**src/rtl/alu_datapath.sv**
```systemverilog
// alu_datapath: register file plus ALU execution unit.
// Each accepted instruction walks IDLE -> READ -> EXEC -> WB, so one
// instruction completes every four cycles. Because writeback finishes
// before the next source read, no forwarding or hazard logic is needed.
module alu_datapath #(
   parameter int WIDTH  = 16,
   parameter int ADDR_W = 4
) (
   input  logic                    clk,
   input  logic                    reset,
   input  logic                    instr_valid,
   output logic                    instr_ready,
   input  logic [4+3*ADDR_W-1:0]   instruction,
   output logic                    done,
   output logic [WIDTH-1:0]        result,
   output logic                    flag_zero,
   output logic                    flag_carry,
   output logic                    illegal,
   input  logic [ADDR_W-1:0]       dbg_addr,
   output logic [WIDTH-1:0]        dbg_data
);

   localparam int NREGS = 2**ADDR_W;
   localparam int IW    = 4 + 3*ADDR_W;
   localparam int SH_W  = $clog2(WIDTH);

   typedef enum logic [1:0] {
      S_IDLE = 2'd0,
      S_READ = 2'd1,
      S_EXEC = 2'd2,
      S_WB   = 2'd3
   } state_t;

   state_t              state;
   logic [WIDTH-1:0]    regs [NREGS];

   // Latched instruction fields (stage 0) and source operands (stage 1)
   logic [3:0]          op_p0;
   logic [ADDR_W-1:0]   rd_p0;
   logic [ADDR_W-1:0]   rs1_p0;
   logic [ADDR_W-1:0]   rs2_p0;
   logic [WIDTH-1:0]    a_p1;
   logic [WIDTH-1:0]    b_p1;

   // Incoming instruction fields, MSB first: op, rd, rs1, rs2
   logic [3:0]          op_in;
   logic [ADDR_W-1:0]   rd_in;
   logic [ADDR_W-1:0]   rs1_in;
   logic [ADDR_W-1:0]   rs2_in;

   assign op_in  = instruction[IW-1 -: 4];
   assign rd_in  = instruction[3*ADDR_W-1 -: ADDR_W];
   assign rs1_in = instruction[2*ADDR_W-1 -: ADDR_W];
   assign rs2_in = instruction[ADDR_W-1:0];

   // Immediates: short imm is the rs2 field, long imm is {rs1,rs2}
   logic [WIDTH-1:0]    imm;
   logic [WIDTH-1:0]    limm;
   logic [WIDTH-1:0]    opnd;
   logic [WIDTH:0]      add_w;
   logic [WIDTH:0]      sub_w;

   assign imm   = WIDTH'(rs2_p0);
   assign limm  = WIDTH'({rs1_p0, rs2_p0});
   // Register-register ops are 0..5; everything from 6 up takes the immediate
   assign opnd  = (op_p0 >= 4'd6) ? imm : b_p1;
   // The extra top bit is the carry for add and the borrow (a < b) for subtract
   assign add_w = {1'b0, a_p1} + {1'b0, opnd};
   assign sub_w = {1'b0, a_p1} - {1'b0, opnd};

   logic [WIDTH-1:0]    alu_res;
   logic                alu_carry;
   logic                carry_upd;
   logic                alu_legal;

   // ALU: compute the result and decide which flags this op is allowed to touch
   always_comb begin
      alu_res   = '0;
      alu_carry = 1'b0;
      carry_upd = 1'b0;
      alu_legal = 1'b1;
      unique case (op_p0)
         4'd0, 4'd9: begin
            alu_res   = add_w[WIDTH-1:0];
            alu_carry = add_w[WIDTH];
            carry_upd = 1'b1;
         end
         4'd1, 4'd10: begin
            alu_res   = sub_w[WIDTH-1:0];
            alu_carry = sub_w[WIDTH];
            carry_upd = 1'b1;
         end
         4'd2:        alu_res[0] = sub_w[WIDTH];
         4'd3, 4'd6:  alu_res = a_p1 & opnd;
         4'd4, 4'd7:  alu_res = a_p1 | opnd;
         4'd5, 4'd8:  alu_res = a_p1 ^ opnd;
         4'd11:       alu_res = a_p1 << opnd[SH_W-1:0];
         4'd12:       alu_res = a_p1 >> opnd[SH_W-1:0];
         4'd13:       alu_res = limm;
         default:     alu_legal = 1'b0;
      endcase
   end

   assign dbg_data = regs[dbg_addr];

   // Sequencer FSM with the register file, operand latches and registered outputs
   always_ff @(posedge clk or posedge reset) begin
      if (reset) begin
         state       <= S_IDLE;
         instr_ready <= 1'b1;
         done        <= 1'b0;
         illegal     <= 1'b0;
         result      <= '0;
         flag_zero   <= 1'b0;
         flag_carry  <= 1'b0;
         op_p0       <= '0;
         rd_p0       <= '0;
         rs1_p0      <= '0;
         rs2_p0      <= '0;
         a_p1        <= '0;
         b_p1        <= '0;
         for (int i = 0; i < NREGS; i++) regs[i] <= '0;
      end else begin
         unique case (state)
            S_IDLE: begin
               if (instr_valid) begin
                  op_p0       <= op_in;
                  rd_p0       <= rd_in;
                  rs1_p0      <= rs1_in;
                  rs2_p0      <= rs2_in;
                  instr_ready <= 1'b0;
                  state       <= S_READ;
               end
            end
            S_READ: begin
               a_p1  <= regs[rs1_p0];
               b_p1  <= regs[rs2_p0];
               state <= S_EXEC;
            end
            S_EXEC: begin
               // Illegal ops leave result and flags exactly as they were
               if (alu_legal) begin
                  result    <= alu_res;
                  flag_zero <= (alu_res == '0);
                  if (carry_upd) flag_carry <= alu_carry;
               end
               illegal <= ~alu_legal;
               done    <= 1'b1;
               state   <= S_WB;
            end
            S_WB: begin
               if (!illegal) regs[rd_p0] <= result;
               done        <= 1'b0;
               illegal     <= 1'b0;
               instr_ready <= 1'b1;
               state       <= S_IDLE;
            end
            default: state <= S_IDLE;
         endcase
      end
   end

endmodule

```
**config.mk**
```make
export PLATFORM = ihp-sg13g2
export DESIGN_NAME = alu_datapath
export DESIGN_NICKNAME = d
export VERILOG_FILES = /design/src/rtl/alu_datapath.sv
export SDC_FILE = /design/constraint.sdc
export NUM_CORES = 1
export LEC_CHECK = 0
export BUFFER_PORTS_ARGS = -buffer_cell sg13g2_buf_1
export CAP_MARGIN = 20
export CORE_MARGIN = 24
export CORE_UTILIZATION = 57
export CTS_BUF_LIST = sg13g2_buf_8 sg13g2_buf_16
export DETAILED_ROUTE_END_ITERATION = 7
export GPL_ROUTABILITY_DRIVEN = 0
export PLACE_DENSITY = 0.9
export SLEW_MARGIN = 15
export SYNTH_ARGS = -nofsm -noshare
export SYNTH_HDL_FRONTEND = slang
export SYNTH_SLANG_ARGS = --single-unit
export TNS_END_PERCENT = 5
```
**constraint.sdc**
```tcl
create_clock -name clk -period 7.5 [get_ports clk]
set_input_delay 1.5 -clock clk [delete_from_list [all_inputs] [get_ports clk]]
set_output_delay 1.5 -clock clk [all_outputs]
set_load 0.05 [all_outputs]
```
**ihp-sg13g2_excerpts/config.mk**
```make
# Some lines of ihp-sg13g2/config.mk
# The design's config.mk overrides what is set with ?=.
export DONT_USE_CELLS += \
sg13g2_lgcp_1 \
sg13g2_sighold \
sg13g2_slgcp_1 \
sg13g2_dfrbp_2
export IO_PLACER_V ?= Metal2
export IO_PLACER_H ?= Metal3
export CORE_MARGIN ?= 17.5
export PLACE_DENSITY ?= 0.65
export MIN_ROUTING_LAYER    ?= Metal2
export MAX_ROUTING_LAYER    ?= Metal5
```
**ihp-sg13g2_excerpts/tech.lef**
```lef
# Some lines of ihp-sg13g2/lef/sg13g2_tech.lef
LAYER Metal1
  TYPE ROUTING ;
  DIRECTION HORIZONTAL ;
  PITCH 0.42 ;
  WIDTH 0.16 ;
END Metal1
LAYER Metal2
  TYPE ROUTING ;
  DIRECTION VERTICAL ;
  PITCH 0.48 ;
  WIDTH 0.20 ;
END Metal2
LAYER Metal3
  TYPE ROUTING ;
  DIRECTION HORIZONTAL ;
  PITCH 0.42 ;
  WIDTH 0.20 ;
END Metal3
LAYER Metal4
  TYPE ROUTING ;
  DIRECTION VERTICAL ;
  PITCH 0.48 ;
  WIDTH 0.20 ;
END Metal4
LAYER Metal5
  TYPE ROUTING ;
  DIRECTION HORIZONTAL ;
  PITCH 0.42 ;
  WIDTH 0.20 ;
END Metal5
# Some lines of ihp-sg13g2/lef/sg13g2_stdcell.lef
SITE CoreSite
  CLASS CORE ;
  SIZE 0.48 BY 3.78 ;
END CoreSite
```
**ihp-sg13g2_excerpts/setRC.tcl**
```tcl
# Some lines of ihp-sg13g2/setRC.tcl
# kohm/um and pF/um, for estimates until the routed wires are extracted.
set_layer_rc -layer Metal2 -resistance 2.53519E-03 -capacitance 1.69121E-04
set_layer_rc -layer Metal3 -resistance 1.54329E-03 -capacitance 1.82832E-04
set_layer_rc -layer Metal4 -resistance 6.31424E-04 -capacitance 1.66454E-04
set_layer_rc -layer Metal5 -resistance 6.84051E-04 -capacitance 8.57431E-05
set_wire_rc -signal -resistance 2.07259E-03 -capacitance 1.73072E-04
set_wire_rc -clock -resistance 2.48603E-03 -capacitance 1.44812E-04
```
**ihp-sg13g2_excerpts/cells.lib**
```liberty
/* Parts of the Liberty data used for synthesis and timing (excerpt, values as in the source). It
   holds, for a selection of cell families, the type with the most instances after synthesis of run
   1. Some cells of the worst setup path after layout of run 1 are included. Delay tables are given
   for some arcs of that path, cut to the rows and columns near its slews and loads. Of an arc's
   conditions, only those that set its delay on the path are kept. Everything else is left out. */
/* ihp-sg13g2/lib/sg13g2_stdcell_typ_1p20V_25C.lib */
library (sg13g2_stdcell_typ_1p20V_25C) {
  delay_model : table_lookup;
  capacitive_load_unit (1,pf);
  leakage_power_unit : "1pW";
  time_unit : "1ns";
  voltage_unit : "1V";
  input_threshold_pct_fall : 50;
  input_threshold_pct_rise : 50;
  nom_temperature : 25;
  nom_voltage : 1.2;
  output_threshold_pct_fall : 50;
  output_threshold_pct_rise : 50;
  slew_lower_threshold_pct_fall : 20;
  slew_lower_threshold_pct_rise : 20;
  slew_upper_threshold_pct_fall : 80;
  slew_upper_threshold_pct_rise : 80;
  operating_conditions (sg13g2_stdcell_typ_1p20V_25C) {
    process : 1;
    temperature : 25;
    voltage : 1.2;
  }
  lu_table_template (TIMING_DELAY_7x7ds1) {
    variable_1 : input_net_transition;
    variable_2 : total_output_net_capacitance;
  }
  cell (sg13g2_buf_1) {
    area : 7.2576;
    cell_leakage_power : 110.317;
    pin (X) {
      direction : "output";
      function : "A";
      timing () {
        related_pin : "A";
        timing_sense : positive_unate;
        timing_type : combinational;
        cell_rise (TIMING_DELAY_7x7ds1) {
          index_1 ("0.0186, 0.0966, 0.174, 0.3294, 0.6408");
          index_2 ("0.0234, 0.039, 0.0648, 0.108");
          values ( \
            "0.115315, 0.158891, 0.230819, 0.350969", \
            "0.149228, 0.192875, 0.26469, 0.385024", \
            "0.170779, 0.214343, 0.286279, 0.406452", \
            "0.202704, 0.246186, 0.317797, 0.437829", \
            "0.249008, 0.292117, 0.363637, 0.483223" \
          );
        }
        cell_fall (TIMING_DELAY_7x7ds1) {
          index_1 ("0.0186, 0.0966");
          index_2 ("0.0234, 0.039, 0.0648");
          values ( \
            "0.107891, 0.142774, 0.200168", \
            "0.142136, 0.177085, 0.234525" \
          );
        }
      }
    }
    pin (A) {
      direction : "input";
      capacitance : 0.00226339;
      rise_capacitance : 0.00229273;
      fall_capacitance : 0.00223405;
    }
  }
  cell (sg13g2_dfrbpq_1) {
    area : 48.9888;
    cell_leakage_power : 510.516;
    pin (Q) {
      direction : "output";
      function : "IQ";
    }
    pin (CLK) {
      direction : "input";
      capacitance : 0.00276968;
      rise_capacitance : 0.00296935;
      fall_capacitance : 0.00253673;
    }
    pin (D) {
      direction : "input";
      capacitance : 0.00141962;
      rise_capacitance : 0.00140953;
      fall_capacitance : 0.00142972;
    }
    pin (RESET_B) {
      direction : "input";
      capacitance : 0.00508666;
      rise_capacitance : 0.00509659;
      fall_capacitance : 0.00507838;
    }
    ff (IQ,IQN) {
      clear : "RESET_B'";
      clocked_on : "CLK";
      next_state : "D";
    }
  }
  cell (sg13g2_mux2_1) {
    area : 18.144;
    cell_leakage_power : 246.339;
    pin (X) {
      direction : "output";
      function : "(!S*A0)+(S*A1)";
    }
    pin (A0) {
      direction : "input";
      capacitance : 0.00278055;
      rise_capacitance : 0.00282301;
      fall_capacitance : 0.00273808;
    }
    pin (A1) {
      direction : "input";
      capacitance : 0.00288461;
      rise_capacitance : 0.0029269;
      fall_capacitance : 0.00284232;
    }
    pin (S) {
      direction : "input";
      capacitance : 0.00505031;
      rise_capacitance : 0.00509659;
      fall_capacitance : 0.00500403;
    }
  }
  cell (sg13g2_mux4_1) {
    area : 38.1024;
    pin (X) {
      direction : "output";
      function : "(A0*(!S0*!S1))+(A1*(S0*!S1))+(A2*(!S0*S1))+(A3*(S0*S1))";
      timing () {
        related_pin : "A2";
        timing_sense : positive_unate;
        timing_type : combinational;
        cell_fall (TIMING_DELAY_7x7ds1) {
          index_1 ("0.0186, 0.0966");
          index_2 ("0.001, 0.0234");
          values ( \
            "0.169884, 0.250933", \
            "0.201829, 0.282889" \
          );
        }
      }
      timing () {
        related_pin : "S0";
        timing_sense : negative_unate;
        timing_type : combinational;
        when : "(A2 * !A3 * S1)";
        cell_fall (TIMING_DELAY_7x7ds1) {
          index_1 ("0.3294, 0.6408");
          index_2 ("0.001, 0.0234");
          values ( \
            "0.296848, 0.377372", \
            "0.352369, 0.433161" \
          );
        }
      }
    }
    pin (A0) {
      direction : "input";
      capacitance : 0.0027824;
      rise_capacitance : 0.00282588;
      fall_capacitance : 0.00273892;
    }
    pin (A1) {
      direction : "input";
      capacitance : 0.00275974;
      rise_capacitance : 0.00280055;
      fall_capacitance : 0.00271894;
    }
    pin (A2) {
      direction : "input";
      capacitance : 0.00278105;
      rise_capacitance : 0.0028228;
      fall_capacitance : 0.0027393;
    }
    pin (A3) {
      direction : "input";
      capacitance : 0.00284281;
      rise_capacitance : 0.00288339;
      fall_capacitance : 0.00280222;
    }
    pin (S0) {
      direction : "input";
      capacitance : 0.00824878;
      rise_capacitance : 0.00983066;
      fall_capacitance : 0.0066669;
    }
    pin (S1) {
      direction : "input";
      capacitance : 0.00501805;
      rise_capacitance : 0.0050733;
      fall_capacitance : 0.0049628;
    }
  }
}
```
Cells and area after synthesis of run 1, for the excerpt's cell types:

Cells by type
* mux2_1: count 329, area of all instances 5969.4 um2
* dfrbpq_1: count 327, area of all instances 16019.3 um2
* mux4_1: count 254, area of all instances 9678.0 um2
* buf_1: count 244, area of all instances 1770.9 um2
* types not in the excerpt (30): count 850, area of all instances 8061.6 um2
* all cells: count 2004, area of all instances 41499.1 um2

Slew, load and delay along the final worst setup path of run 1:

With extracted wires. A load is pins plus wire; the timer also models wire resistance, so a delay can differ from the table's value at that load.

* path kind: input-to-output
* arrival at the input port: 1.5000 ns

Arc by arc
* buf_1: timing arc A to X, edge in and out rise to rise, wire delay to the input 0.0002 ns, slew at the input 0.0003 ns, output load 0.0682 pF, arc delay 0.2308 ns, arrival at the output 1.7310 ns
* buf_1: timing arc A to X, edge in and out rise to rise, wire delay to the input 0.0026 ns, slew at the input 0.2812 ns, output load 0.0806 pF, arc delay 0.3506 ns, arrival at the output 2.0841 ns
* buf_1: timing arc A to X, edge in and out rise to rise, wire delay to the input 0.0027 ns, slew at the input 0.3316 ns, output load 0.0617 pF, arc delay 0.3088 ns, arrival at the output 2.3956 ns
* buf_1: timing arc A to X, edge in and out rise to rise, wire delay to the input 0.0009 ns, slew at the input 0.2559 ns, output load 0.1007 pF, arc delay 0.4014 ns, arrival at the output 2.7978 ns
* mux4_1: timing arc S0 to X, edge in and out rise to fall, wire delay to the input 0.0019 ns, slew at the input 0.4121 ns, output load 0.0156 pF, arc delay 0.3641 ns, arrival at the output 3.1638 ns
* mux4_1: timing arc A2 to X, edge in and out fall to fall, wire delay to the input 0.0004 ns, slew at the input 0.0848 ns, output load 0.0151 pF, arc delay 0.2478 ns, arrival at the output 3.4120 ns
* buf_1: timing arc A to X, edge in and out fall to fall, wire delay to the input 0.0003 ns, slew at the input 0.0793 ns, output load 0.0580 pF, arc delay 0.2106 ns, arrival at the output 3.6229 ns

* data arrival time: 3.6244 ns
* required time: 6.0000 ns
* setup slack: 2.3756 ns

==> flow_metrics.py, run 1 <==
metrics = {
    "drt": {
        "dr.pass1.iters": 5,
        "routedWlPerCell_um": 50.36,
        "via_count": 19905,
        "drc": 0,
        "totalWireLength_mm": 107.6,
        "viasPerCell": 9.314,
        "drtIter0Drc": 2292,
        "ant_nets": 0,
    },
    "timing": {
        "final.setup.worst_slack_ps": 2376,
        "max_freq_mhz": 195.1,
        "period_share_pct": 68.33,
        "fin_tns_setup_ps": 0,
        "grt_setup_unrepaired": "no",
        "slew_viol_final": 0,
        "drv_fanout": 0,
        "slew_headroom_pct": 61.94,
        "fin_crit_ps": 5124,
        "hold_ws_ps": 289.4,
        "final_hold_viol_count": 0,
        "tightest_slew_ps": 954.3,
        "clock-skew-final_ps": 16.41,
        "setup_viol": 0,
    },
    "floorplan": {
        "die_height_um": 317.8,
        "num_tap_cells": 0,
        "initial_core_util_pct": 58.14,
        "core_area_um2": 71380,
        "rows": 70,
        "die_w_um": 317.8,
        "die-area_um2": 101000,
        "io_pins": 60,
    },
    "clocking": {
        "cts_setup_buffers": 0,
        "clkLatencyLatePin_ps": 340,
        "cts_hold_buf": 0,
        "cts_root_buf": "buf_8",
        "cts_buffers": 50,
        "clkTransAtPathRegs_ps": 30,
        "htree_levels": 3,
        "cts_sinks": 327,
        "cts_tree": "built",
        "post_cts_resized": 0,
        "cts_buffer_depth": 3,
    },
    "hold_path": {
        "min_path_type": "flip-flop to flip-flop",
    },
    "synth": {
        "syn_nets": 2027,
        "synthTopCellsByArea": "dfrbpq_1 39%, mux4_1 23%, mux2_1 14%, buf_1 4.3%, o21ai_1 3.1%",
        "synth_seq_area_share_pct": 38.60,
        "synthFlopType": "dfrbpq_1",
        "yosysWarnings": 1,
        "ys_ff_latch": 327,
        "syn_area_per_cell_um2": 20.71,
        "syn_inst": 2004,
        "synth_top_cell_by_area": "dfrbpq_1",
        "netlist.area_leader.share_pct": 38.60,
        "synth.distinct_cells": 34,
        "synth_area_um2": 41500,
    },
    "cells_and_area": {
        "antenna_cells": 0,
        "final_common_cell": "buf_1",
        "nets": 2154,
        "mostFrequentLayoutCells": "353 x buf_1, 329 x mux2_1, 327 x dfrbpq_1",
        "drive_above_1_share_pct": 2.995,
        "syn_to_final_growth_pct": 6.558,
    },
    "worst_setup_path": {
        "slowest_delay_ps": 400,
        "crit_chain": "buf_1, buf_1, buf_1, buf_1, mux4_1, mux4_1, buf_1",
        "crit_top_cell": "buf_1",
        "worstPathMaxFanout": 8,
        "critPathCaptureType": "output port",
        "worstSetupPathType": "input port to output port",
        "cp_top_family": "buffers and inverters",
        "arrival_ps": 3620,
        "cp-start-kind": "input port",
        "slowest_stage": "buf_1",
        "cp.buffers_inverters": 5,
        "required_ps": 6000,
    },
    "global_routing": {
        "grt_max_degree": 9,
        "grt_remaining_overflow": 0,
        "grtUsagemetal4_pct": 2.824,
        "top_usage_layer": "Metal2",
        "grtUsagemetal2_pct": 33.81,
        "first_global_vias": 18676,
        "grt_antenna_before_repair": 0,
        "grtUsagemetal3_pct": 19.13,
        "grt.total_usage_pct": 13.49,
        "grt_pass1_wl_mm": 157.8,
    },
    "power_and_ir_drop": {
        "ir_drop_mv": 3.438,
        "p_per_area_nw_per_um2": 228.2,
        "p_leak_nw": 2028,
    },
    "job": {
        "cap_violations": 0,
    },
    "placement": {
        "port_buffers": 59,
        "dpl_worst_slack_ps": 2452,
        "hpwl_mm": 76.61,
    },
    "run_status": {
        "status": "finished clean",
    },
}
-- kinds of logic after synthesis --
logic type / Yosys count / share of synthesized area, %
muxes: 583 / 37.71
and+or+nand+nor: 421 / 8.762
AOI/OAI and AO/OA: 329 / 8.067
DFF: 327 / 38.60
buffers and inverters: 316 / 5.885
xor gates and xnor gates: 28 / 0.9794
-- sequential cells by signal (all words and copies together) (netlist names) --
signal       cells
illegal          1
rs2_p0           4
b_p1            16
flag_zero        1
result          16
flag_carry       1
regs           256
state            2
done             1
op_p0            4
rs1_p0           4
rd_p0            4
instr_ready      1
a_p1            16
-- through the flow --
stage / std cells / instance area [um2] / util [%] / power, mW
2_1_floorplan: 2004 / 41500 / - / 7.363
3_3_place_gp: 2079 / 41830 / 58.60 / 8.095
3_5_place_dp: 2079 / 41830 / 58.60 / 8.299
4_1_cts: 2137 / 44220 / 61.95 / 9.934
5_1_grt: 2137 / 44220 / 61.95 / 10.40
6_report: 2137 / 44220 / 61.95 / 10.09
-- where the power goes --
part           switching [mW]  internal [mW]
Combinational            2.21           2.40
Clock                   0.543           1.01
Sequential              0.625           3.29
Total                    3.38           6.71
-- cell usage after synthesis (27+ instances only) --
master,instances
a21o_1,31
a21oi_1,82
a221oi_1,29
a22oi_1,43
buf_1,244
dfrbpq_1,327
inv_1,38
mux2_1,329
mux4_1,254
nand2_1,120
nand3_1,39
nor2_1,88
nor3_1,27
o21ai_1,141
-- worst paths after layout --
check / from / cells past startpoint / to / slack, ps
worst max register to register: op_p0[1] / 17 / flag_zero / 3870
min in group asynchronous: reset / 2 / regs[90] / 1480
worst min register to register: done / 2 / done / 290
worst max-delay path: dbg_addr[0] / 7 / dbg_data[13] / 2380
worst min-delay path: done / 2 / done / 290
max in group asynchronous: reset / 9 / regs[163] / 4190
-- worst min-delay path, cell delays in order, from the launching register on --
cell and delay [ps]:
dfrbpq_1 170, inv_1 30, o21ai_1 50
-- layer usage --
layer	wire length, um	part of all wire, %	up-vias
Metal1	-	-	8311
Metal2	48800	45	9730
Metal3	43710	41	1819
Metal4	14870	14	45
Metal5	236	0.22	-
-- area by class of cell --
type,instances,area [um2]
fill,3122,27160
multi-input combinational,1361,23040
sequential,327,16020
timing repair buffer,353,2562
clock buffer,57,2390
inverter,38,206.8
clock inverter,1,5.443
Note: power is estimated with default switching activity, not from simulation.
==> run 2: changes to the inputs <==
--- a/config.mk
+++ b/config.mk
@@ -5,6 +5,7 @@
 export SDC_FILE = /design/constraint.sdc
 export NUM_CORES = 1
 export LEC_CHECK = 0
+export ABC_AREA = 1
 export BUFFER_PORTS_ARGS = -buffer_cell sg13g2_buf_1
 export CAP_MARGIN = 20
 export CORE_MARGIN = 24
==> constraint.sdc (replaced) <==
create_clock -name clk -period 4.3 [get_ports clk]
set_input_delay 0.86 -clock clk [delete_from_list [all_inputs] [get_ports clk]]
set_output_delay 0.86 -clock clk [all_outputs]
set_load 0.05 [all_outputs]
==> flow_metrics.py, run 2 <==
metrics = {
    "clocking": {
        "cts_buffers": 50,
        "cts_hold_buf": 0,
        "cts_tree": "built",
        "cts_setup_buffers": 0,
        "htree_levels": 3,
        "clkTransAtPathRegs_ps": 30,
        "cts_buffer_depth": 3,
        "cts_sinks": 327,
        "cts_root_buf": "buf_8",
        "post_cts_resized": 0,
        "clkLatencyLatePin_ps": 330,
    },
    "cells_and_area": {
        "largest_register_ffs": 256,
        "fill_cells": 3640,
        "syn_to_final_growth_pct": 8.179,
        "mostFrequentLayoutCells": "735 x o21ai_1, 534 x nand2_1, 492 x buf_1",
        "final_common_cell": "o21ai_1",
        "antenna_cells": 0,
        "drive_above_1_share_pct": 3.647,
        "largest_register": "regs",
        "nets": 3527,
        "seq_area_um2": 16020,
        "multi_input_comb_area_um2": 20710,
        "final_area_um2": 44300,
    },
    "worst_setup_path": {
        "crit_top_cell": "nand2_2",
        "slowest_delay_ps": 240,
        "worstPathMaxFanout": 8,
        "r2r_end": "flag_zero",
        "worstSetupPathType": "flip-flop to flip-flop",
        "slowest_stage": "dfrbpq_1",
        "critPathCaptureType": "flip-flop",
        "reg2reg_slack_ps": 760,
        "required_ps": 4510,
        "arrival_ps": 3750,
        "r2r_cells": 28,
        "cp-start-kind": "flip-flop",
        "rr_startpoint": "op_p0[2]",
    },
    "synth": {
        "synth_compound_area_share_pct": 27.84,
        "synth_top_cell_by_area": "dfrbpq_1",
        "synthTopCellsByCount": "735 x o21ai_1, 534 x nand2_1, 449 x a21oi_1, 327 x dfrbpq_1, 279 x buf_1",
        "netlist.area_leader.share_pct": 39.12,
        "muxShareOfSynthArea_pct": 0.3102,
        "syn_nets": 3287,
        "ys_ff_latch": 327,
        "yosys.area_share.simple_pct": 22.28,
        "syn_inst": 3264,
        "synth.distinct_cells": 32,
        "syn_area_per_cell_um2": 12.55,
        "synth_comb_area_leader": "compound AO/OA/AOI/OAI gates",
        "yosysWarnings": 1,
        "yosys.area_share.xor_xnor_pct": 0.1418,
        "synthFlopType": "dfrbpq_1",
        "synth_seq_area_share_pct": 39.12,
        "synth_area_um2": 40950,
        "synthTopCellsByArea": "dfrbpq_1 39%, o21ai_1 16%, a21oi_1 9.9%, nand2_1 9.5%, nand3_1 5.5%",
        "synth_most_common_cell": "o21ai_1",
    },
    "timing": {
        "hold_ws_ps": 288.2,
        "tightest_slew_ps": 715.4,
        "fin_tns_setup_ps": 0,
        "setup_viol": 0,
        "slew_viol_final": 0,
        "drv_fanout": 0,
        "final_hold_viol_count": 0,
        "clock-skew-final_ps": 15.21,
        "slew_headroom_pct": 71.47,
        "fin_crit_ps": 3539,
        "period_share_pct": 82.30,
        "final.setup.worst_slack_ps": 761.1,
        "grt_setup_unrepaired": "no",
        "max_freq_mhz": 282.6,
    },
    "floorplan": {
        "die_height_um": 316.0,
        "die-area_um2": 99880,
        "initial_core_util_pct": 57.78,
        "rows": 70,
        "core_area_um2": 70870,
        "io_pins": 60,
        "die_w_um": 316.0,
        "num_tap_cells": 0,
    },
    "global_routing": {
        "grt_antenna_before_repair": 0,
        "grt_remaining_overflow": 0,
        "grt.total_usage_pct": 14.02,
        "grt_pass1_wl_mm": 165.3,
        "grt_max_degree": 9,
        "first_global_vias": 23001,
    },
    "placement": {
        "dpl-instance-area_um2": 41900,
        "hpwl_mm": 85.69,
        "port_buffers": 59,
        "dpl_worst_slack_ps": 852.6,
    },
    "power_and_ir_drop": {
        "ir_drop_mv": 15.98,
        "p_leak_nw": 1914,
        "p_per_area_nw_per_um2": 355.2,
    },
    "drt": {
        "dr.pass1.iters": 5,
        "via_count": 25826,
        "drtIter0Drc": 2823,
        "drc": 0,
        "topRoutingLayerUsed": "Metal5",
        "viasPerCell": 7.358,
        "totalWireLength_mm": 109.7,
        "metal2Wirelength_mm": 47.06,
        "metal3RoutedLength_mm": 46.64,
        "wl_metal4_mm": 15.21,
        "routedWlPerCell_um": 31.25,
        "ant_nets": 0,
    },
    "job": {
        "cap_violations": 0,
    },
    "hold_path": {
        "min_path_type": "flip-flop to flip-flop",
        "hold_end": "regs[76]",
        "min_from": "regs[76]",
        "hold_path_depth": 2,
    },
    "run_status": {
        "status": "finished clean",
    },
}
[run 2: worst max-delay path, delay by kind of cell, from the launching register on]
| family | cells | cell delay (ps) |
|---|---|---|
| AOI/OAI and AO/OA | 2 | 320 |
| DFF | 1 | 240 |
| buffers and inverters | 3 | 550 |
| and+or+nand+nor | 23 | 2280 |
[run 2: power by group]
group	switching, mW	internal (mW)
Sequential	0.770	5.78
Combinational	4.56	1.94
Clock	0.917	1.77
Total	6.25	9.48
[run 2: cell type report]
| type | count | share of cell area, % |
|---|---|---|
| multi-input combinational | 2347 | 46.75 |
| clock inverter | 1 | 0.01229 |
| sequential | 327 | 36.16 |
| timing repair buffer | 495 | 8.122 |
| inverter | 283 | 3.559 |
| clock buffer | 57 | 5.394 |
[run 2: cell families (layout without fill, tap and decap cells)]
kind of cell | Yosys count | after routing
compound gates | 1236 | 1236
simple gates | 1100 | 1100
buf+inv | 590 | 836
flops | 327 | 327
mux | 7 | 7
xor+xnor | 4 | 4
[run 2: routing by layer]
layer	global-route usage (%)	vias up
Metal1	-	11772
Metal2	34.32	11800
Metal3	21.52	2147
Metal4	1.634	107
Metal5	0.03792	-
[run 2: worst max-delay path by stage]
| stage | start | end | depth (start not counted) |
|---|---|---|---|
| after floorplan | reset | a_p1[0] | 1 |
| after global placement | dbg_addr[2] | dbg_data[2] | 13 |
| after detailed placement | dbg_addr[2] | dbg_data[2] | 13 |
| after CTS | dbg_addr[2] | dbg_data[2] | 13 |
| after global routing | op_p0[2] | flag_zero | 28 |
| final | op_p0[2] | flag_zero | 28 |
[run 2: through the flow]
stage               total power, mW  std cells  util (%)
CTS                           15.45       3510     62.51
global route                  16.48       3510     62.51
finish                        15.73       3510     62.51
floorplan                     10.92       3264         -
global placement              12.56       3452     59.13
detailed placement            12.74       3452     59.13
==> run 3: changes to the inputs <==
==> constraint.sdc (replaced) <==
create_clock -name clk -period 2.98 [get_ports clk]
set_input_delay 0.596 -clock clk [delete_from_list [all_inputs] [get_ports clk]]
set_output_delay 0.596 -clock clk [all_outputs]
set_load 0.05 [all_outputs]
==> flow_metrics.py, run 3 (synthesized netlist as in run 2, its figures left out) <==
metrics = {
    "global_routing": {
        "grt_remaining_overflow": 0,
        "grt_max_degree": 9,
        "first_global_vias": 23509,
        "grt_antenna_before_repair": 0,
        "grt_pass1_wl_mm": 168.5,
        "grt.total_usage_pct": 14.37,
    },
    "cells_and_area": {
        "antenna_cells": 0,
        "final_util_pct": 64.09,
        "drive_above_1_share_pct": 5.423,
        "syn_to_final_growth_pct": 10.93,
        "nets": 3613,
        "fill_cells": 3593,
        "multi_input_comb_area_um2": 20830,
        "largest_register_ffs": 256,
        "largest_register": "regs",
        "final_area_um2": 45420,
        "final_common_cell": "o21ai_1",
        "mostFrequentLayoutCells": "735 x o21ai_1, 537 x buf_1, 522 x nand2_1",
        "seq_area_um2": 16020,
    },
    "worst_setup_path": {
        "critical_path.startpoint": "op_p0[1]",
        "required_ps": 3200,
        "rr_startpoint": "op_p0[1]",
        "cp-start-kind": "flip-flop",
        "r2r_end": "flag_zero",
        "critPathCaptureType": "flip-flop",
        "slowest_delay_ps": 210,
        "arrival_ps": 3150,
        "worstSetupPathType": "flip-flop to flip-flop",
        "reg2reg_slack_ps": 40,
        "r2r_cells": 28,
        "cp-endpoint": "flag_zero",
        "worstPathMaxFanout": 6,
        "crit_top_cell": "nand2_2",
        "slowest_stage": "dfrbpq_2",
    },
    "hold_path": {
        "min_path_type": "flip-flop to flip-flop",
        "min_from": "regs[44]",
    },
    "timing": {
        "drv_fanout": 0,
        "grt_setup_unrepaired": "yes",
        "max_freq_mhz": 340.5,
        "slew_headroom_pct": 69.51,
        "tightest_slew_ps": 764.5,
        "setup_viol": 0,
        "fin_crit_ps": 2937,
        "slew_viol_final": 0,
        "final_hold_viol_count": 0,
        "clock-skew-final_ps": 11.74,
        "period_share_pct": 98.56,
        "fin_tns_setup_ps": 0,
        "final.setup.worst_slack_ps": 43.04,
    },
    "placement": {
        "port_buffers": 59,
        "dpl_worst_slack_ps": 141.8,
        "hpwl_mm": 85.87,
        "dpl-instance-area_um2": 42530,
    },
    "floorplan": {
        "initial_core_util_pct": 57.78,
        "rows": 70,
        "die_w_um": 316.0,
        "num_tap_cells": 0,
        "die_height_um": 316.0,
        "io_pins": 60,
        "core_area_um2": 70870,
        "die-area_um2": 99880,
    },
    "clocking": {
        "clkTransAtPathRegs_ps": 30,
        "clkLatencyLatePin_ps": 340,
        "cts_buffer_depth": 3,
        "cts_sinks": 327,
        "cts_buffers": 50,
        "cts_root_buf": "buf_8",
        "cts_tree": "built",
        "htree_levels": 3,
    },
    "drt": {
        "via_count": 26420,
        "dr.pass1.iters": 8,
        "viasPerCell": 7.347,
        "drtIter0Drc": 2869,
        "ant_nets": 0,
        "totalWireLength_mm": 114.5,
        "drc": 0,
        "routedWlPerCell_um": 31.85,
    },
    "job": {
        "cap_violations": 0,
    },
    "power_and_ir_drop": {
        "p_leak_nw": 1862,
        "ir_drop_mv": 15.01,
        "p_per_area_nw_per_um2": 513.6,
    },
    "run_status": {
        "status": "finished clean",
    },
}
run 3: cell count changes in the layout (fill, tap and decap cells not counted), moves of 3 or more:
cell	previous run	this run
nor3_2	0	3
nor2_2	9	12
nor3_1	36	33
buf_1	492	537
buf_8	9	28
nor2_1	120	117
nand2_2	43	55
nand2_1	534	522
buf_2	3	20
buf_4	0	5
run 3: repair_timing:
item,4_1_cts,5_1_grt
endpoints found under the setup margin,0,6
hold buffers,0,0
resized for setup,0,41
setup buffers,0,45
run 3: critical path, delay by kind of cell, from the launching register on:
| kind | cells | cell delay (ps) |
|---|---|---|
| and+or+nand+nor | 25 | 2420 |
| DFF | 1 | 210 |
| buffers and inverters | 2 | 150 |
| AOI/OAI and AO/OA | 1 | 60 |
run 3: metrics by stage:
step           power (mW)  hold slack, ps  instances
2_1_floorplan       15.72           267.9       3264
3_3_place_gp        18.29           277.2       3493
3_5_place_dp        18.54           281.2       3493
4_1_cts             22.49           290.2       3551
5_1_grt             24.38           297.7       3596
6_report            23.33           288.5       3596
run 3: layout make-up:
class	count	area share, %
clock inverters	1	0.01198
flip-flops and latches	327	35.27
multi-input cells	2347	45.85
repair buffers	581	10.13
inverters	283	3.479
clock buffers	57	5.261
run 3: how the worst min path moves through the flow:
stage / cells past startpoint / end / slack (ps)
global route: 2 / regs[210] / 300
detailed placement: 2 / regs[194] / 280
finish: 2 / regs[44] / 290
floorplan: 2 / regs[10] / 270
global placement: 2 / regs[84] / 280
CTS: 2 / regs[82] / 290
run 3: power breakdown:
| group | switching [mW] | internal, mW |
|---|---|---|
| sequential | 1.03 | 8.34 |
| combinational | 6.92 | 3.13 |
| clock | 1.37 | 2.55 |
| total | 9.31 | 14.0 |
run 3: per-layer routing:
layer | share of wire, % | GRT usage (%) | routed length, um
Metal2 | 41 | 34.10 | 46840
Metal3 | 43 | 22.32 | 48810
Metal4 | 16 | 2.443 | 18160
Metal5 | 0.62 | 0.01379 | 713
